The PDK used here is ASAP7 with modified .lib files: the timing, capacitance and power values were changed, while the .lef, .gds and wire RC files are unchanged. All results below are for the modified .lib, and differ from what the original PDK gives.

**src/rtl/uart_reg_arb.sv**
```systemverilog
// uart_reg_arb: round-robin arbiter sharing one uart_top register port between N_REQ requesters.
module uart_reg_arb #(
  parameter int         N_REQ      = 2,
  parameter logic [4:0] IDLE_RADDR = 5'h00
) (
  input  logic                 clk_i,
  input  logic                 reset_i,
  input  logic [N_REQ-1:0]     req_valid_i,
  input  logic [N_REQ-1:0]     req_we_i,
  input  logic [5*N_REQ-1:0]   req_addr_i,
  input  logic [32*N_REQ-1:0]  req_wdata_i,
  output logic [N_REQ-1:0]     req_ready_o,
  output logic [N_REQ-1:0]     rsp_valid_o,
  output logic [31:0]          rsp_rdata_o,
  output logic                 reg_we_o,
  output logic [4:0]           reg_waddr_o,
  output logic [31:0]          reg_wdata_o,
  output logic [4:0]           reg_raddr_o,
  input  logic [31:0]          reg_rdata_i
);
  localparam int PW = (N_REQ > 1) ? $clog2(N_REQ) : 1;
  typedef enum logic [1:0] {IDLE, ISSUE, RESP} state_t;
  state_t        state_q, state_d;
  logic [PW-1:0] ptr_q, ptr_d, win_q, win_d, pick;
  logic          we_q, we_d, found;
  logic [4:0]    addr_q, addr_d;
  logic [31:0]   wdata_q, wdata_d, rdata_q, rdata_d;
  always_comb begin
    found = 1'b0;
    pick  = ptr_q;
    for (int i = 1; i <= N_REQ; i++) begin
      if (!found && req_valid_i[(int'(ptr_q) + i) % N_REQ]) begin
        found = 1'b1;
        pick  = PW'((int'(ptr_q) + i) % N_REQ);
      end
    end
  end
  always_comb begin
    state_d = state_q;
    ptr_d   = ptr_q;
    win_d   = win_q;
    we_d    = we_q;
    addr_d  = addr_q;
    wdata_d = wdata_q;
    rdata_d = rdata_q;
    case (state_q)
      IDLE: if (found) begin
        win_d   = pick;
        ptr_d   = pick;
        we_d    = req_we_i[pick];
        addr_d  = req_addr_i[5*int'(pick) +: 5];
        wdata_d = req_wdata_i[32*int'(pick) +: 32];
        state_d = ISSUE;
      end
      ISSUE: begin
        rdata_d = we_q ? rdata_q : reg_rdata_i;
        state_d = we_q ? IDLE : RESP;
      end
      default: state_d = IDLE;
    endcase
  end
  always_ff @(posedge clk_i or posedge reset_i) begin
    if (reset_i) begin
      state_q <= IDLE;
      ptr_q   <= PW'(N_REQ - 1);
      win_q   <= '0;
      we_q    <= 1'b0;
      addr_q  <= '0;
      wdata_q <= '0;
      rdata_q <= '0;
    end else begin
      state_q <= state_d;
      ptr_q   <= ptr_d;
      win_q   <= win_d;
      we_q    <= we_d;
      addr_q  <= addr_d;
      wdata_q <= wdata_d;
      rdata_q <= rdata_d;
    end
  end
  // Read address leaves IDLE_RADDR only during a granted read, so the RX FIFO pops once per grant.
  assign req_ready_o = (state_q == ISSUE) ? (N_REQ'(1) << win_q) : '0;
  assign rsp_valid_o = (state_q == RESP) ? (N_REQ'(1) << win_q) : '0;
  assign rsp_rdata_o = (state_q == RESP) ? rdata_q : '0;
  assign reg_we_o    = (state_q == ISSUE) && we_q;
  assign reg_waddr_o = reg_we_o ? addr_q : '0;
  assign reg_wdata_o = reg_we_o ? wdata_q : '0;
  assign reg_raddr_o = ((state_q == ISSUE) && !we_q) ? addr_q : IDLE_RADDR;
endmodule

```
**config.mk**
```make
export PLATFORM = asap7
export DESIGN_NAME = uart_reg_arb
export DESIGN_NICKNAME = d
export VERILOG_FILES = /design/src/rtl/uart_reg_arb.sv
export SDC_FILE = /design/constraint.sdc
export NUM_CORES = 1
export LEC_CHECK = 0
export BC_NLDM_LIB_FILES = /design/modified/asap7sc7p5t_AO_RVT_FF_nldm_211120.lib /design/modified/asap7sc7p5t_INVBUF_RVT_FF_nldm_220122.lib /design/modified/asap7sc7p5t_OA_RVT_FF_nldm_211120.lib /design/modified/asap7sc7p5t_SIMPLE_RVT_FF_nldm_211120.lib /design/modified/asap7sc7p5t_SEQ_RVT_FF_nldm_220123.lib
export BUFFER_PORTS_ARGS = -buffer_cell BUFx2_ASAP7_75t_R
export CAP_MARGIN = 20
export CORE_ASPECT_RATIO = 0.7
export CORE_UTILIZATION = 52
export CORNER = BC
export CTS_BUF_LIST = BUFx4_ASAP7_75t_R
export CTS_CLUSTER_DIAMETER = 8
export DETAILED_ROUTE_END_ITERATION = 10
export GPL_TIMING_DRIVEN = 0
export PLACE_DENSITY = 0.84
export SLEW_MARGIN = 20
export SYNTH_ARGS = -nofsm -noshare
export SYNTH_HDL_FRONTEND = slang
export SYNTH_SLANG_ARGS = --single-unit
```
**constraint.sdc**
```tcl
# times in ps, capacitances in fF
create_clock -name clk_i -period 165 [get_ports clk_i]
set_input_delay 16.5 -clock clk_i [delete_from_list [all_inputs] [get_ports clk_i]]
set_output_delay 16.5 -clock clk_i [all_outputs]
set_load 0.5 [all_outputs]
```
**asap7_excerpts/config.mk**
```make
# From asap7/config.mk (excerpt)
# A value set with ?= is a default, which the design's own settings replace.
export DONT_USE_CELLS          = *x1p*_ASAP7* *xp*_ASAP7*
export DONT_USE_CELLS          += SDF* ICG*
export MIN_ROUTING_LAYER       ?= M2
export MIN_CLK_ROUTING_LAYER   ?= M4
export MAX_ROUTING_LAYER       ?= M7
```
**asap7_excerpts/tech.lef**
```lef
# From asap7/lef/asap7_tech_1x_201209.lef (excerpt)
LAYER M2
  TYPE ROUTING ;
  DIRECTION HORIZONTAL ;
  WIDTH 0.018 ;
  PITCH 0.045 0.036 ;
END M2
LAYER M3
  TYPE ROUTING ;
  DIRECTION VERTICAL ;
  PITCH 0.036 ;
  WIDTH 0.018 ;
END M3
LAYER M4
  TYPE ROUTING ;
  DIRECTION HORIZONTAL ;
  PITCH 0.048 ;
  WIDTH 0.024 ;
END M4
LAYER M5
  TYPE ROUTING ;
  DIRECTION VERTICAL ;
  PITCH 0.048 ;
  WIDTH 0.024 ;
END M5
LAYER M6
  TYPE ROUTING ;
  DIRECTION HORIZONTAL ;
  PITCH 0.064 ;
  WIDTH 0.032 ;
END M6
LAYER M7
  TYPE ROUTING ;
  DIRECTION VERTICAL ;
  PITCH 0.064 ;
  WIDTH 0.032 ;
  TYPE ROUTING ;
  DIRECTION VERTICAL ;
END M7
# From asap7/lef/asap7sc7p5t_28_R_1x_220121a.lef (excerpt)
SITE asap7sc7p5t
  CLASS CORE ;
  SIZE 0.054 BY 0.270 ;
END asap7sc7p5t
```
**asap7_excerpts/setRC.tcl**
```tcl
# From asap7/setRC.tcl (excerpt)
# Resistance in kohm and capacitance in fF, per um of wire. Final timing uses extracted values instead.
set_layer_rc -layer M2 -resistance 4.62311E-02 -capacitance 1.84542E-01
set_layer_rc -layer M3 -resistance 3.63251E-02 -capacitance 1.53955E-01
set_layer_rc -layer M4 -resistance 2.03083E-02 -capacitance 1.89434E-01
set_layer_rc -layer M5 -resistance 1.93005E-02 -capacitance 1.71593E-01
set_layer_rc -layer M6 -resistance 1.18619E-02 -capacitance 1.76146E-01
set_layer_rc -layer M7 -resistance 1.25311E-02 -capacitance 1.47030E-01
set_wire_rc -signal -resistance 3.23151E-02 -capacitance 1.73323E-01
set_wire_rc -clock -resistance 5.13971E-02 -capacitance 1.44549E-01
```
**asap7_excerpts/modified/cells.lib**
```liberty
/* modified .lib (not the original values) */
/* An excerpt, not the whole library; the values are the modified ones that the flow read. It holds,
   for a selection of cell families, the type with the most instances after synthesis. It also
   covers part of the worst setup path after synthesis. Some of that path's arcs have their delay
   table, with only the index points near the path's slews and loads. Of an arc's conditions, only
   those that set its delay on the path are kept. The other tables are samples, cut to their first
   index points. Units and nominal conditions, the same in each file, are given once. Other cells,
   attributes and tables are omitted. */
/* /design/modified/asap7sc7p5t_AO_RVT_FF_nldm_211120.lib (modified) */
library (asap7sc7p5t_AO_RVT_FF_nldm_211120) {
  delay_model : table_lookup;
  capacitive_load_unit (1,ff);
  leakage_power_unit : "1pW";
  time_unit : "1ps";
  voltage_unit : "1V";
  input_threshold_pct_fall : 50;
  input_threshold_pct_rise : 50;
  nom_voltage : 0.77;
  output_threshold_pct_fall : 50;
  output_threshold_pct_rise : 50;
  slew_lower_threshold_pct_fall : 10;
  slew_lower_threshold_pct_rise : 10;
  slew_upper_threshold_pct_fall : 90;
  slew_upper_threshold_pct_rise : 90;
  lu_table_template (delay_template_7x7_x1) {
    variable_1 : input_net_transition;
    variable_2 : total_output_net_capacitance;
  }
  cell (AO21x1_ASAP7_75t_R) {
    area : 0.08748;
    leakage_power () {
      value : 95.1375;
    }
    pin (Y) {
      direction : output;
      function : "(A1 * A2) + (B)";
      timing () {
        related_pin : "A1";
        timing_sense : positive_unate;
        timing_type : combinational;
        cell_rise (delay_template_7x7_x1) {
          index_1 ("5, 10");
          index_2 ("0.72, 1.44, 2.88");
          values ( \
            "9.22912, 10.9317, 13.9813", \
            "9.88627, 11.5916, 14.6372" \
          );
        }
      }
    }
    pin (A1) {
      direction : input;
      capacitance : 0.713009;
    }
    pin (A2) {
      direction : input;
      capacitance : 0.729299;
    }
    pin (B) {
      direction : input;
      capacitance : 0.729632;
    }
  }
}
/* /design/modified/asap7sc7p5t_INVBUF_RVT_FF_nldm_220122.lib (modified) */
library (asap7sc7p5t_INVBUF_RVT_FF_nldm_211120) {
  lu_table_template (delay_template_7x7_x1) {
    variable_1 : input_net_transition;
    variable_2 : total_output_net_capacitance;
  }
  cell (BUFx2_ASAP7_75t_R) {
    area : 0.0729;
    leakage_power () {
      value : 91.3275;
    }
    pin (Y) {
      direction : output;
      function : "A";
    }
    pin (A) {
      direction : input;
      capacitance : 0.611665;
    }
  }
  cell (BUFx6f_ASAP7_75t_R) {
    area : 0.1458;
    pin (Y) {
      direction : output;
      function : "A";
      timing () {
        related_pin : "A";
        timing_sense : positive_unate;
        timing_type : combinational;
        cell_rise (delay_template_7x7_x1) {
          index_1 ("10, 20, 40");
          index_2 ("5.76, 11.52, 23.04");
          values ( \
            "16.4676, 19.7873, 25.9353", \
            "19.3801, 22.7142, 28.8995", \
            "23.3942, 26.8118, 32.9949" \
          );
        }
      }
    }
    pin (A) {
      direction : input;
      capacitance : 1.41315;
    }
  }
  cell (INVx1_ASAP7_75t_R) {
    area : 0.04374;
    leakage_power () {
      value : 43.3795;
    }
    pin (Y) {
      direction : output;
      function : "!A";
      timing () {
        related_pin : "A";
        timing_sense : negative_unate;
        timing_type : combinational;
        cell_rise (delay_template_7x7_x1) {
          index_1 ("5, 10, 20");
          index_2 ("0.72, 1.44, 2.88");
          values ( \
            "3.80956, 5.2581, 8.09456", \
            "4.89367, 6.49158, 9.31527", \
            "6.42789, 8.5504, 11.895" \
          );
        }
      }
    }
    pin (A) {
      direction : input;
      capacitance : 0.567484;
    }
  }
}
/* /design/modified/asap7sc7p5t_OA_RVT_FF_nldm_211120.lib (modified) */
library (asap7sc7p5t_OA_RVT_FF_nldm_211120) {
  lu_table_template (delay_template_7x7_x1) {
    variable_1 : input_net_transition;
    variable_2 : total_output_net_capacitance;
  }
  power_lut_template (power_template_7x7_x1) {
    variable_1 : input_transition_time;
    variable_2 : total_output_net_capacitance;
  }
  cell (OA21x2_ASAP7_75t_R) {
    area : 0.10206;
    leakage_power () {
      value : 191.797;
    }
    pin (Y) {
      direction : output;
      function : "(A1 * B) + (A2 * B)";
      internal_power () {
        related_pin : "B";
        when : "(!A1 * A2)";
        rise_power (power_template_7x7_x1) {
          index_1 ("5, 10");
          index_2 ("1.44, 2.88, 5.76");
          values ( \
            "0.316173, 0.330805, 0.34711", \
            "0.307582, 0.321242, 0.338414" \
          );
        }
      }
    }
    pin (A1) {
      direction : input;
      capacitance : 0.643091;
    }
    pin (A2) {
      direction : input;
      capacitance : 0.67443;
    }
    pin (B) {
      direction : input;
      capacitance : 0.661774;
    }
  }
  cell (OA31x2_ASAP7_75t_R) {
    area : 0.2187;
    pin (Y) {
      direction : output;
      function : "(A1 * B1) + (A2 * B1) + (A3 * B1)";
      timing () {
        related_pin : "A1";
        timing_sense : positive_unate;
        timing_type : combinational;
        cell_rise (delay_template_7x7_x1) {
          index_1 ("5, 10, 20");
          index_2 ("1.44, 2.88, 5.76");
          values ( \
            "15.3673, 17.4046, 20.8138", \
            "16.3341, 18.3787, 21.7821", \
            "18.4944, 20.5291, 23.9179" \
          );
        }
      }
    }
    pin (A1) {
      direction : input;
      capacitance : 1.01593;
    }
    pin (A2) {
      direction : input;
      capacitance : 1.02041;
    }
    pin (A3) {
      direction : input;
      capacitance : 1.20504;
    }
    pin (B1) {
      direction : input;
      capacitance : 0.578411;
    }
  }
  cell (OAI21x1_ASAP7_75t_R) {
    area : 0.11664;
    pin (Y) {
      direction : output;
      function : "(!A1 * !A2) + (!B)";
      timing () {
        related_pin : "B";
        timing_sense : negative_unate;
        timing_type : combinational;
        when : "(!A1 * A2)";
        cell_rise (delay_template_7x7_x1) {
          index_1 ("5, 10");
          index_2 ("1.44, 2.88, 5.76");
          values ( \
            "4.04723, 5.52831, 8.34806", \
            "5.16657, 6.74663, 9.59249" \
          );
        }
      }
    }
    pin (A1) {
      direction : input;
      capacitance : 1.28878;
    }
    pin (A2) {
      direction : input;
      capacitance : 1.12208;
    }
    pin (B) {
      direction : input;
      capacitance : 1.43405;
    }
  }
}
/* /design/modified/asap7sc7p5t_SIMPLE_RVT_FF_nldm_211120.lib (modified) */
library (asap7sc7p5t_SIMPLE_RVT_FF_nldm_250407) {
  lu_table_template (delay_template_7x7) {
    variable_1 : input_net_transition;
    variable_2 : total_output_net_capacitance;
  }
  power_lut_template (power_template_7x7) {
    variable_1 : input_transition_time;
    variable_2 : total_output_net_capacitance;
  }
  cell (AND2x4_ASAP7_75t_R) {
    area : 0.1458;
    pin (Y) {
      direction : output;
      function : "(A * B)";
      timing () {
        related_pin : "A";
        timing_sense : positive_unate;
        timing_type : combinational;
        cell_fall (delay_template_7x7) {
          index_1 ("20, 40, 80");
          index_2 ("2.88, 5.76, 11.52");
          values ( \
            "25.2485, 28.1696, 33.1776", \
            "31.9445, 34.9993, 40.1114", \
            "41.4624, 44.7489, 50.0535" \
          );
        }
      }
    }
    pin (A) {
      direction : input;
      capacitance : 1.21855;
    }
    pin (B) {
      direction : input;
      capacitance : 1.17428;
    }
  }
  cell (AND3x1_ASAP7_75t_R) {
    area : 0.08748;
    cell_leakage_power : 49.6514;
    leakage_power () {
      value : 49.6514;
    }
    pin (Y) {
      direction : output;
      function : "(A * B * C)";
    }
    pin (A) {
      direction : input;
      capacitance : 0.705588;
    }
    pin (B) {
      direction : input;
      capacitance : 0.661443;
    }
    pin (C) {
      direction : input;
      capacitance : 0.69705;
    }
  }
  cell (NAND2x1_ASAP7_75t_R) {
    area : 0.08748;
    cell_leakage_power : 70.8321;
    leakage_power () {
      value : 70.8321;
    }
    pin (Y) {
      direction : output;
      function : "(!A) + (!B)";
      timing () {
        related_pin : "A";
        timing_sense : negative_unate;
        timing_type : combinational;
        cell_rise (delay_template_7x7) {
          index_1 ("5, 10");
          index_2 ("0.72, 1.44");
          values ( \
            "7.057, 8.87905", \
            "8.54852, 10.3815" \
          );
        }
      }
    }
    pin (A) {
      direction : input;
      capacitance : 1.00345;
    }
    pin (B) {
      direction : input;
      capacitance : 1.00491;
    }
  }
  cell (NOR2x1_ASAP7_75t_R) {
    area : 0.08748;
    cell_leakage_power : 37.157;
    leakage_power () {
      value : 37.157;
    }
    pin (Y) {
      direction : output;
      function : "(!A * !B)";
      timing () {
        related_pin : "A";
        timing_sense : negative_unate;
        timing_type : combinational;
        cell_rise (delay_template_7x7) {
          index_1 ("5, 10");
          index_2 ("0.72, 1.44");
          values ( \
            "7.68816, 9.82867", \
            "9.06912, 11.278" \
          );
        }
      }
      internal_power () {
        related_pin : "B";
        rise_power (power_template_7x7) {
          index_1 ("5, 10");
          index_2 ("0.72, 1.44");
          values ( \
            "0.833371, 0.85263", \
            "0.811958, 0.82793" \
          );
        }
      }
    }
    pin (A) {
      direction : input;
      capacitance : 0.827974;
    }
    pin (B) {
      direction : input;
      capacitance : 0.839184;
    }
  }
  cell (OR3x1_ASAP7_75t_R) {
    area : 0.08748;
    cell_leakage_power : 71.3506;
    leakage_power () {
      value : 71.3506;
    }
    pin (Y) {
      direction : output;
      function : "(A) + (B) + (C)";
      timing () {
        related_pin : "A";
        timing_sense : positive_unate;
        timing_type : combinational;
        cell_rise (delay_template_7x7) {
          index_1 ("5, 10, 20");
          index_2 ("0.72, 1.44");
          values ( \
            "7.98842, 9.65288", \
            "9.11376, 10.7803", \
            "10.6509, 12.3414" \
          );
        }
      }
    }
    pin (A) {
      direction : input;
      capacitance : 0.712528;
    }
    pin (B) {
      direction : input;
      capacitance : 0.668374;
    }
    pin (C) {
      direction : input;
      capacitance : 0.704432;
    }
  }
  cell (TIEHIx1_ASAP7_75t_R) {
    area : 0.04374;
    cell_leakage_power : 0.709174;
    leakage_power () {
      value : 0.709174;
    }
    pin (H) {
      direction : output;
      function : "1";
    }
  }
}
/* /design/modified/asap7sc7p5t_SEQ_RVT_FF_nldm_220123.lib (modified) */
library (asap7sc7p5t_SEQ_RVT_FF_nldm_220123) {
  lu_table_template (delay_template_7x7) {
    variable_1 : input_net_transition;
    variable_2 : total_output_net_capacitance;
  }
  power_lut_template (passive_power_template_7x1) {
    variable_1 : input_transition_time;
  }
  cell (DFFASRHQNx1_ASAP7_75t_R) {
    area : 0.37908;
    leakage_power () {
      value : 202.111;
    }
    pin (QN) {
      direction : output;
      function : "IQN";
      timing () {
        related_pin : "CLK";
        timing_sense : non_unate;
        timing_type : rising_edge;
        cell_fall (delay_template_7x7) {
          index_1 ("5, 10");
          index_2 ("2.88, 5.76");
          values ( \
            "36.9377, 44.548", \
            "38.1527, 45.7607" \
          );
        }
      }
    }
    pin (CLK) {
      direction : input;
      capacitance : 0.402522;
      internal_power () {
        when : "(!D * !RESETN * !SETN * !QN)";
        rise_power (passive_power_template_7x1) {
          index_1 ("5, 10, 20");
          values ( \
            "0.444885, 0.438448, 0.432213" \
          );
        }
      }
    }
    pin (D) {
      direction : input;
      capacitance : 0.498743;
    }
    pin (RESETN) {
      direction : input;
      capacitance : 0.642327;
    }
    pin (SETN) {
      direction : input;
      capacitance : 0.931568;
    }
    ff (IQN,IQNN) {
      clear : "!SETN";
      clocked_on : "CLK";
      next_state : "!D";
      preset : "!RESETN";
    }
  }
}
```
Results with the modified .lib:
* After elaboration in Yosys (flattened, before gate mapping)
Cells that the tools add are included.
** Operators by class
- $add $sub $neg :: 2
- Multiply operators :: 1
- $lt $le $gt $ge :: 3
- Eq/ne operators :: 3
- Shifts and indexed selects :: 3
- Muxes and demuxes :: 21
- Bitwise gates (word level) :: 3
- Reductions and logical operators :: 8
** Operator list (number)
- $mux 32 :: 2
- $shiftx 64x7->32 :: 1
- $mux 1 :: 12
- $mux 5 :: 2
- $shiftx 10x5->5 :: 1
- $mux 2 :: 4
- $lt 2x3->1 const B :: 2
- $mul 3x1->4 const A :: 1
- $pmux 2 s2 :: 1
- $reduce_and 2->1 :: 2
- $logic_and 1x1->1 :: 3
- $add 1x1->1 const B :: 2
- $and 1x1->1 const A :: 2
- $eq 2x1->1 const B :: 1
- $eq 2x2->1 const B :: 1
- $logic_not 1->1 :: 2
- $logic_not 2->1 :: 1
- $lt 1x2->1 const B :: 1
- $ne 2x2->1 const B :: 1
- $shl 1x1->2 const A :: 1
- $not 1->1 :: 1
** Storage, ports and cells
- Bits in registers :: 74
- Input bits :: 112

* Logic depth before layout (Yosys ltp)
- Word-level depth :: 11
- Mapped depth :: 6
- Mapped depth without buffers :: 4

* Worst setup path before layout
No wires, ideal clock.
- Path type :: register to register
- Start :: reg state_q[0]
- End :: reg addr_q[2]
- Library setup time :: 11.5 ps
- Arrival time :: 138.2 ps
- Required time :: 153.5 ps
- Slack :: 15.3 ps
- Cell stages (with the launch flop) :: 6
- Buffers on the path :: 2
- Cell sequence :: DFFASRHQNx1 > AND2x4 > OAI21x1 > BUFx6f > BUFx6f > OA31x2
** Between the ends
- Cells in the longest elaborated chain, start to end :: 2
** RTL lines
- from (decl) :: RTL line 23 : state_t state_q, state_d;
- from (signal assigned) :: RTL line 72 : state_q <= state_d;
- $logic_not 2->1 :: RTL line 46 : case (state_q)
- $reduce_and 2->1 (no source line)
- to (signal assigned) :: RTL line 76 : addr_q <= addr_d;
- to (decl) :: RTL line 26 : logic [4:0] addr_q, addr_d;
Every way passes these cells.
A chain may end at the register's enable or synchronous reset.

* Worst setup path in the final report
- Start :: reg state_q[0]
- End :: out reg_wdata_o[14]
** Between the ends
- Cells in the longest elaborated chain, start to end :: 3
** RTL lines
- $eq 2x1->1 :: RTL line 85 : assign reg_we_o = (state_q == ISSUE) && we_q;
- $logic_and 1x1->1 :: RTL line 85
- $mux 32 :: RTL line 87 : assign reg_wdata_o = reg_we_o ? wdata_q : '0;
- to (decl) :: RTL line 17 : output logic [31:0] reg_wdata_o,
Every way passes these cells.

* Use of the excerpt's cells after synthesis
** Cells by type
- DFFASRHQNx1 :: number 74, area 28.052 sq um
- NOR2x1 :: number 74, area 6.474 sq um
- NAND2x1 :: number 72, area 6.299 sq um
- OA21x2 :: number 70, area 7.144 sq um
- AND3x1 :: number 42, area 3.674 sq um
- OA31x2 :: number 38, area 8.311 sq um
- BUFx2 :: number 17, area 1.239 sq um
- INVx1 :: number 9, area 0.394 sq um
- BUFx6f :: number 3, area 0.437 sq um
- AO21x1 :: number 2, area 0.175 sq um
- OR3x1 :: number 2, area 0.175 sq um
- AND2x4 :: number 1, area 0.146 sq um
- OAI21x1 :: number 1, area 0.117 sq um
- TIEHIx1 :: number 1, area 0.044 sq um
- other types (5) :: number 26, area 2.391 sq um
- all cells :: number 432, area 65.071 sq um

* Cell delays on the worst setup path before layout
No wires, ideal clock.
** Start of the path
- Path type :: register to register
- Clock arrival at the launching flip-flop :: 0.0 ps
** Arcs
- DFFASRHQNx1 :: pins CLK -> QN, transitions rise -> fall, slew at the input 0.0 ps, load 5.57 fF, cell delay 42.8 ps, output arrival 42.8 ps
- AND2x4 :: pins A -> Y, transitions fall -> fall, slew at the input 31.2 ps, load 1.43 fF, cell delay 27.5 ps, output arrival 70.3 ps
- OAI21x1 :: pins B -> Y, transitions fall -> rise, slew at the input 8.1 ps, load 5.33 fF, cell delay 8.7 ps, output arrival 79.0 ps
- BUFx6f :: pins A -> Y, transitions rise -> rise, slew at the input 26.3 ps, load 9.25 fF, cell delay 22.7 ps, output arrival 101.7 ps
- BUFx6f :: pins A -> Y, transitions rise -> rise, slew at the input 14.9 ps, load 9.97 fF, cell delay 20.3 ps, output arrival 122.0 ps
- OA31x2 :: pins A1 -> Y, transitions rise -> rise, slew at the input 15.4 ps, load 0.50 fF, cell delay 16.2 ps, output arrival 138.2 ps
** End of the path
- Arrival time :: 138.2 ps
- Required time :: 153.5 ps
- Slack :: 15.3 ps

Results with the modified .lib:
==> load_flow_metrics.sql <==
INSERT INTO impl_metrics (metric_group, metric, value, unit) VALUES
('sta', 'setup_violations', '119', ''),
('routing', 'firstDrtPassIters', '4', ''),
('placed_design', 'io_buffers', '190', ''),
('clock_network', 'maximum_clock_insertion_buffer_count', '2', ''),
('clock_network', 'clkTransAtPathRegs', '19', 'ps'),
('sta', 'final.setup.tns', '-3368', 'ps'),
('grt', 'grt_pass1_wl', '2910', 'µm'),
('clock_network', 'tritoncts', 'built', ''),
('layout', 'post_layout_nonfiller_instances', '979', ''),
('worst_setup_path', 'critPathRequiredTime', '149', 'ps'),
('layout', 'layout.filler_cells', '437', ''),
('floorplanning', 'core', '122', 'µm²'),
('layout', 'layout.cells.most_common', 'BUFx2_ASAP7_75t_R', ''),
('layout', 'flow.area_growth_from_synthesis', '62.2', '%'),
('layout', 'share_of_layout_cells_above_drive_strength_1', '64.8', '%'),
('floorplanning', 'floorplan.die_area', '175', 'µm²'),
('worst_setup_path', 'critPathMostFrequentCell', 'BUFx6f_ASAP7_75t_R', ''),
('power_and_ir_drop', 'leakage', '65.5', 'nW'),
('layout', 'layout_common_cells', 'BUFx2_ASAP7_75t_R, DFFASRHQNx1_ASAP7_75t_R, TIEHIx1_ASAP7_75t_R', ''),
('sta', 'setup_repair_after_global_routing_missed_its_margin', 'yes', ''),
('run_status', 'run_status', 'finished, violations left', ''),
('sta', 'post-route-min-period', '212', 'ps'),
('run_status', 'failing_checks', 'setup timing', ''),
('routing', 'routed_wire_length_per_instance', '2.09', 'µm'),
('routing', 'route.top_layer_used', 'M5', ''),
('placed_design', 'place_worst_setup_slack', '-8.98', 'ps'),
('sta', 'slew_headroom', '52.1', '%'),
('layout', 'finish.instance_area', '106', 'µm²'),
('clock_network', 'h-tree-depth', '3', ''),
('sta', 'worst_slew_pin_slew', '153', 'ps'),
('job', 'maxCapViolCount', '0', ''),
('sta', 'layout_worst_path_cycle_share', '129', '%'),
('placed_design', 'placed_area', '84.1', 'µm²'),
('routing', 'antenna_violating_nets_post_route', '0', ''),
('synthesis', 'synth.avg_cell_area', '0.151', 'µm²'),
('floorplanning', 'design.portCount', '191', ''),
('placed_design', 'detailedPlacementHpwl', '1220', 'µm'),
('floorplanning', 'rows', '34', ''),
('clock_network', 'clock-root-buffer', 'BUFx4_ASAP7_75t_R', ''),
('layout', 'insertedDiodeCount', '0', ''),
('synthesis', 'synth-warning-count', '1', ''),
('floorplanning', 'die_x', '15.4', 'µm'),
('worst_setup_path', 'setup.worst_path.class', 'flop to output pin', ''),
('floorplanning', 'die_height', '11.4', 'µm'),
('sta', 'finalHoldViolCount', '0', ''),
('power_and_ir_drop', 'power.density', '58800', 'mW/mm²'),
('synthesis', 'synth.top_cells.by_area', 'DFFASRHQNx1_ASAP7_75t_R, OA31x2_ASAP7_75t_R, OA21x2_ASAP7_75t_R', ''),
('synthesis', 'syn_area', '65.1', 'µm²'),
('synthesis', 'synth_seq_cells', '74', ''),
('floorplanning', 'start_util', '53.1', '%'),
('sta', 'fin_skew', '3.60', 'ps'),
('routing', 'drt_first_iter_violations', '70', ''),
('clock_network', 'worstSkewPairLatency', '54', 'ps'),
('worst_setup_path', 'crit_path_max_fanout', '6', ''),
('worst_setup_path', 'cp-start-kind', 'flop', ''),
('worst_setup_path', 'worst_ep_arrival_time', '196', 'ps'),
('sta', 'achievable-frequency', '4720', 'MHz'),
('synthesis', 'netlist.top_cell.by_area', 'DFFASRHQNx1_ASAP7_75t_R', ''),
('grt', 'overflow', '0', ''),
('sta', 'hold-worst-slack', '2.12', 'ps'),
('grt', 'number_of_global_route_vias_before_repair', '5932', ''),
('worst_setup_path', 'endpoint_kind', 'output pin', ''),
('layout', 'nets', '1018', ''),
('routing', 'drt_drc_violations_left', '0', ''),
('routing', 'wl_m2', '632', 'µm'),
('sta', 'timing.final.max_slew_violations', '0', ''),
('worst_setup_path', 'crit_path_cell_trace', 'OR3x1 > BUFx6f > BUFx6f > NOR2x1 > BUFx2', ''),
('worst_hold_path', 'timing.hold.worst.class', 'input pin to flop', ''),
('routing', 'wl_m4', '285', 'µm'),
('routing', 'routed_via_density', '6.49', ''),
('sta', 'timing.final.ws_setup', '-47.1', 'ps');
area by class of cell:
| cell class | count | area (µm²) | area share, % |
|---|---|---|---|
| sequential | 74 | 28.1 | 26.6 |
| clock buffer | 10 | 1.02 | 0.967 |
| tap | 68 | 1.98 | 1.88 |
| timing repair buffer | 391 | 30.3 | 28.7 |
| inverter | 10 | 0.481 | 0.456 |
| tie | 74 | 3.24 | 3.07 |
| buffer | 38 | 5.38 | 5.10 |
| multi-input combinational | 308 | 34.6 | 32.8 |
| clock inverter | 6 | 0.481 | 0.456 |
registers in the layout, summed over array words and instances, names as in the netlist:
register / flops
rdata_q: 32
wdata_q: 32
addr_q: 5
state_q: 2
ptr_q: 1
we_q: 1
win_q: 1
worst paths after layout:
check | from | end | slack, ps | depth (start not counted)
max | state_q[0] | reg_wdata_o[14] | -47 | 5
min | reg_rdata_i[21] | rdata_q[21] | 2 | 4
max reg2reg | state_q[0] | wdata_q[13] | -19 | 7
min reg2reg | rdata_q[28] | rdata_q[28] | 38 | 2
max in group asynchronous | reset_i | ptr_q | 97 | 3
min in group asynchronous | reset_i | wdata_q[20] | 14 | 3
metal layers:
metal / global-route usage, % / vias up
M1: - / 2316
M2: 26.8 / 3377
M3: 27.5 / 547
M4: 5.96 / 111
M5: 4.50 / 0
M6: 0 / 0
M7: 0 / -
metrics by stage:
| stage | power (W) | util, % |
|---|---|---|
| after floorplan | 0.00419 | - |
| after global placement | 0.00478 | 68.7 |
| after detailed placement | 0.00482 | 68.7 |
| after CTS | 0.00568 | 81.9 |
| after global routing | 0.00633 | 86.2 |
| final | 0.00620 | 86.2 |
logic make-up (layout without fill, tap and decap cells):
| group | Yosys count | after routing | share of synthesized area (%) |
|---|---|---|---|
| AOI/OAI and AO/OA | 111 | 111 | 24.2 |
| and+or+nand+nor | 197 | 197 | 26.7 |
| other | 1 | 74 | 0.0672 |
| buffers and inverters | 49 | 455 | 5.96 |
| DFF | 74 | 74 | 43.1 |
worst max-delay path: cells and delay by family (launching register included):
kind	cells	cell delay, ps
buffers and inverters	3	56
DFF	1	45
and+or+nand+nor	2	33
where the power goes:
group | leakage [nW] | switching [W] | internal (W)
Clock | 1.25 | 0.000219 | 0.000226
Sequential | 9.54 | 0.000332 | 0.00164
Combinational | 54.7 | 0.00129 | 0.00250
repair_timing:
action                     CTS  global route
hold buffers               158            21
cloned                       2             9
pin swaps                    4            16
setup buffers                7             5
setup endpoints to repair   86           131
hold endpoints to repair    70            24
resized for setup           75            66
cell usage after synthesis (all sizes together):
cell type  instances
OA21              70
TIEHI              1
NOR2              74
AND2               6
OAI21              1
AO21               2
BUF               39
INV               10
DFFASRHQN         74
AND3              42
OA31              38
OR3                2
NAND2             73
(Power assumes the default switching activity.)
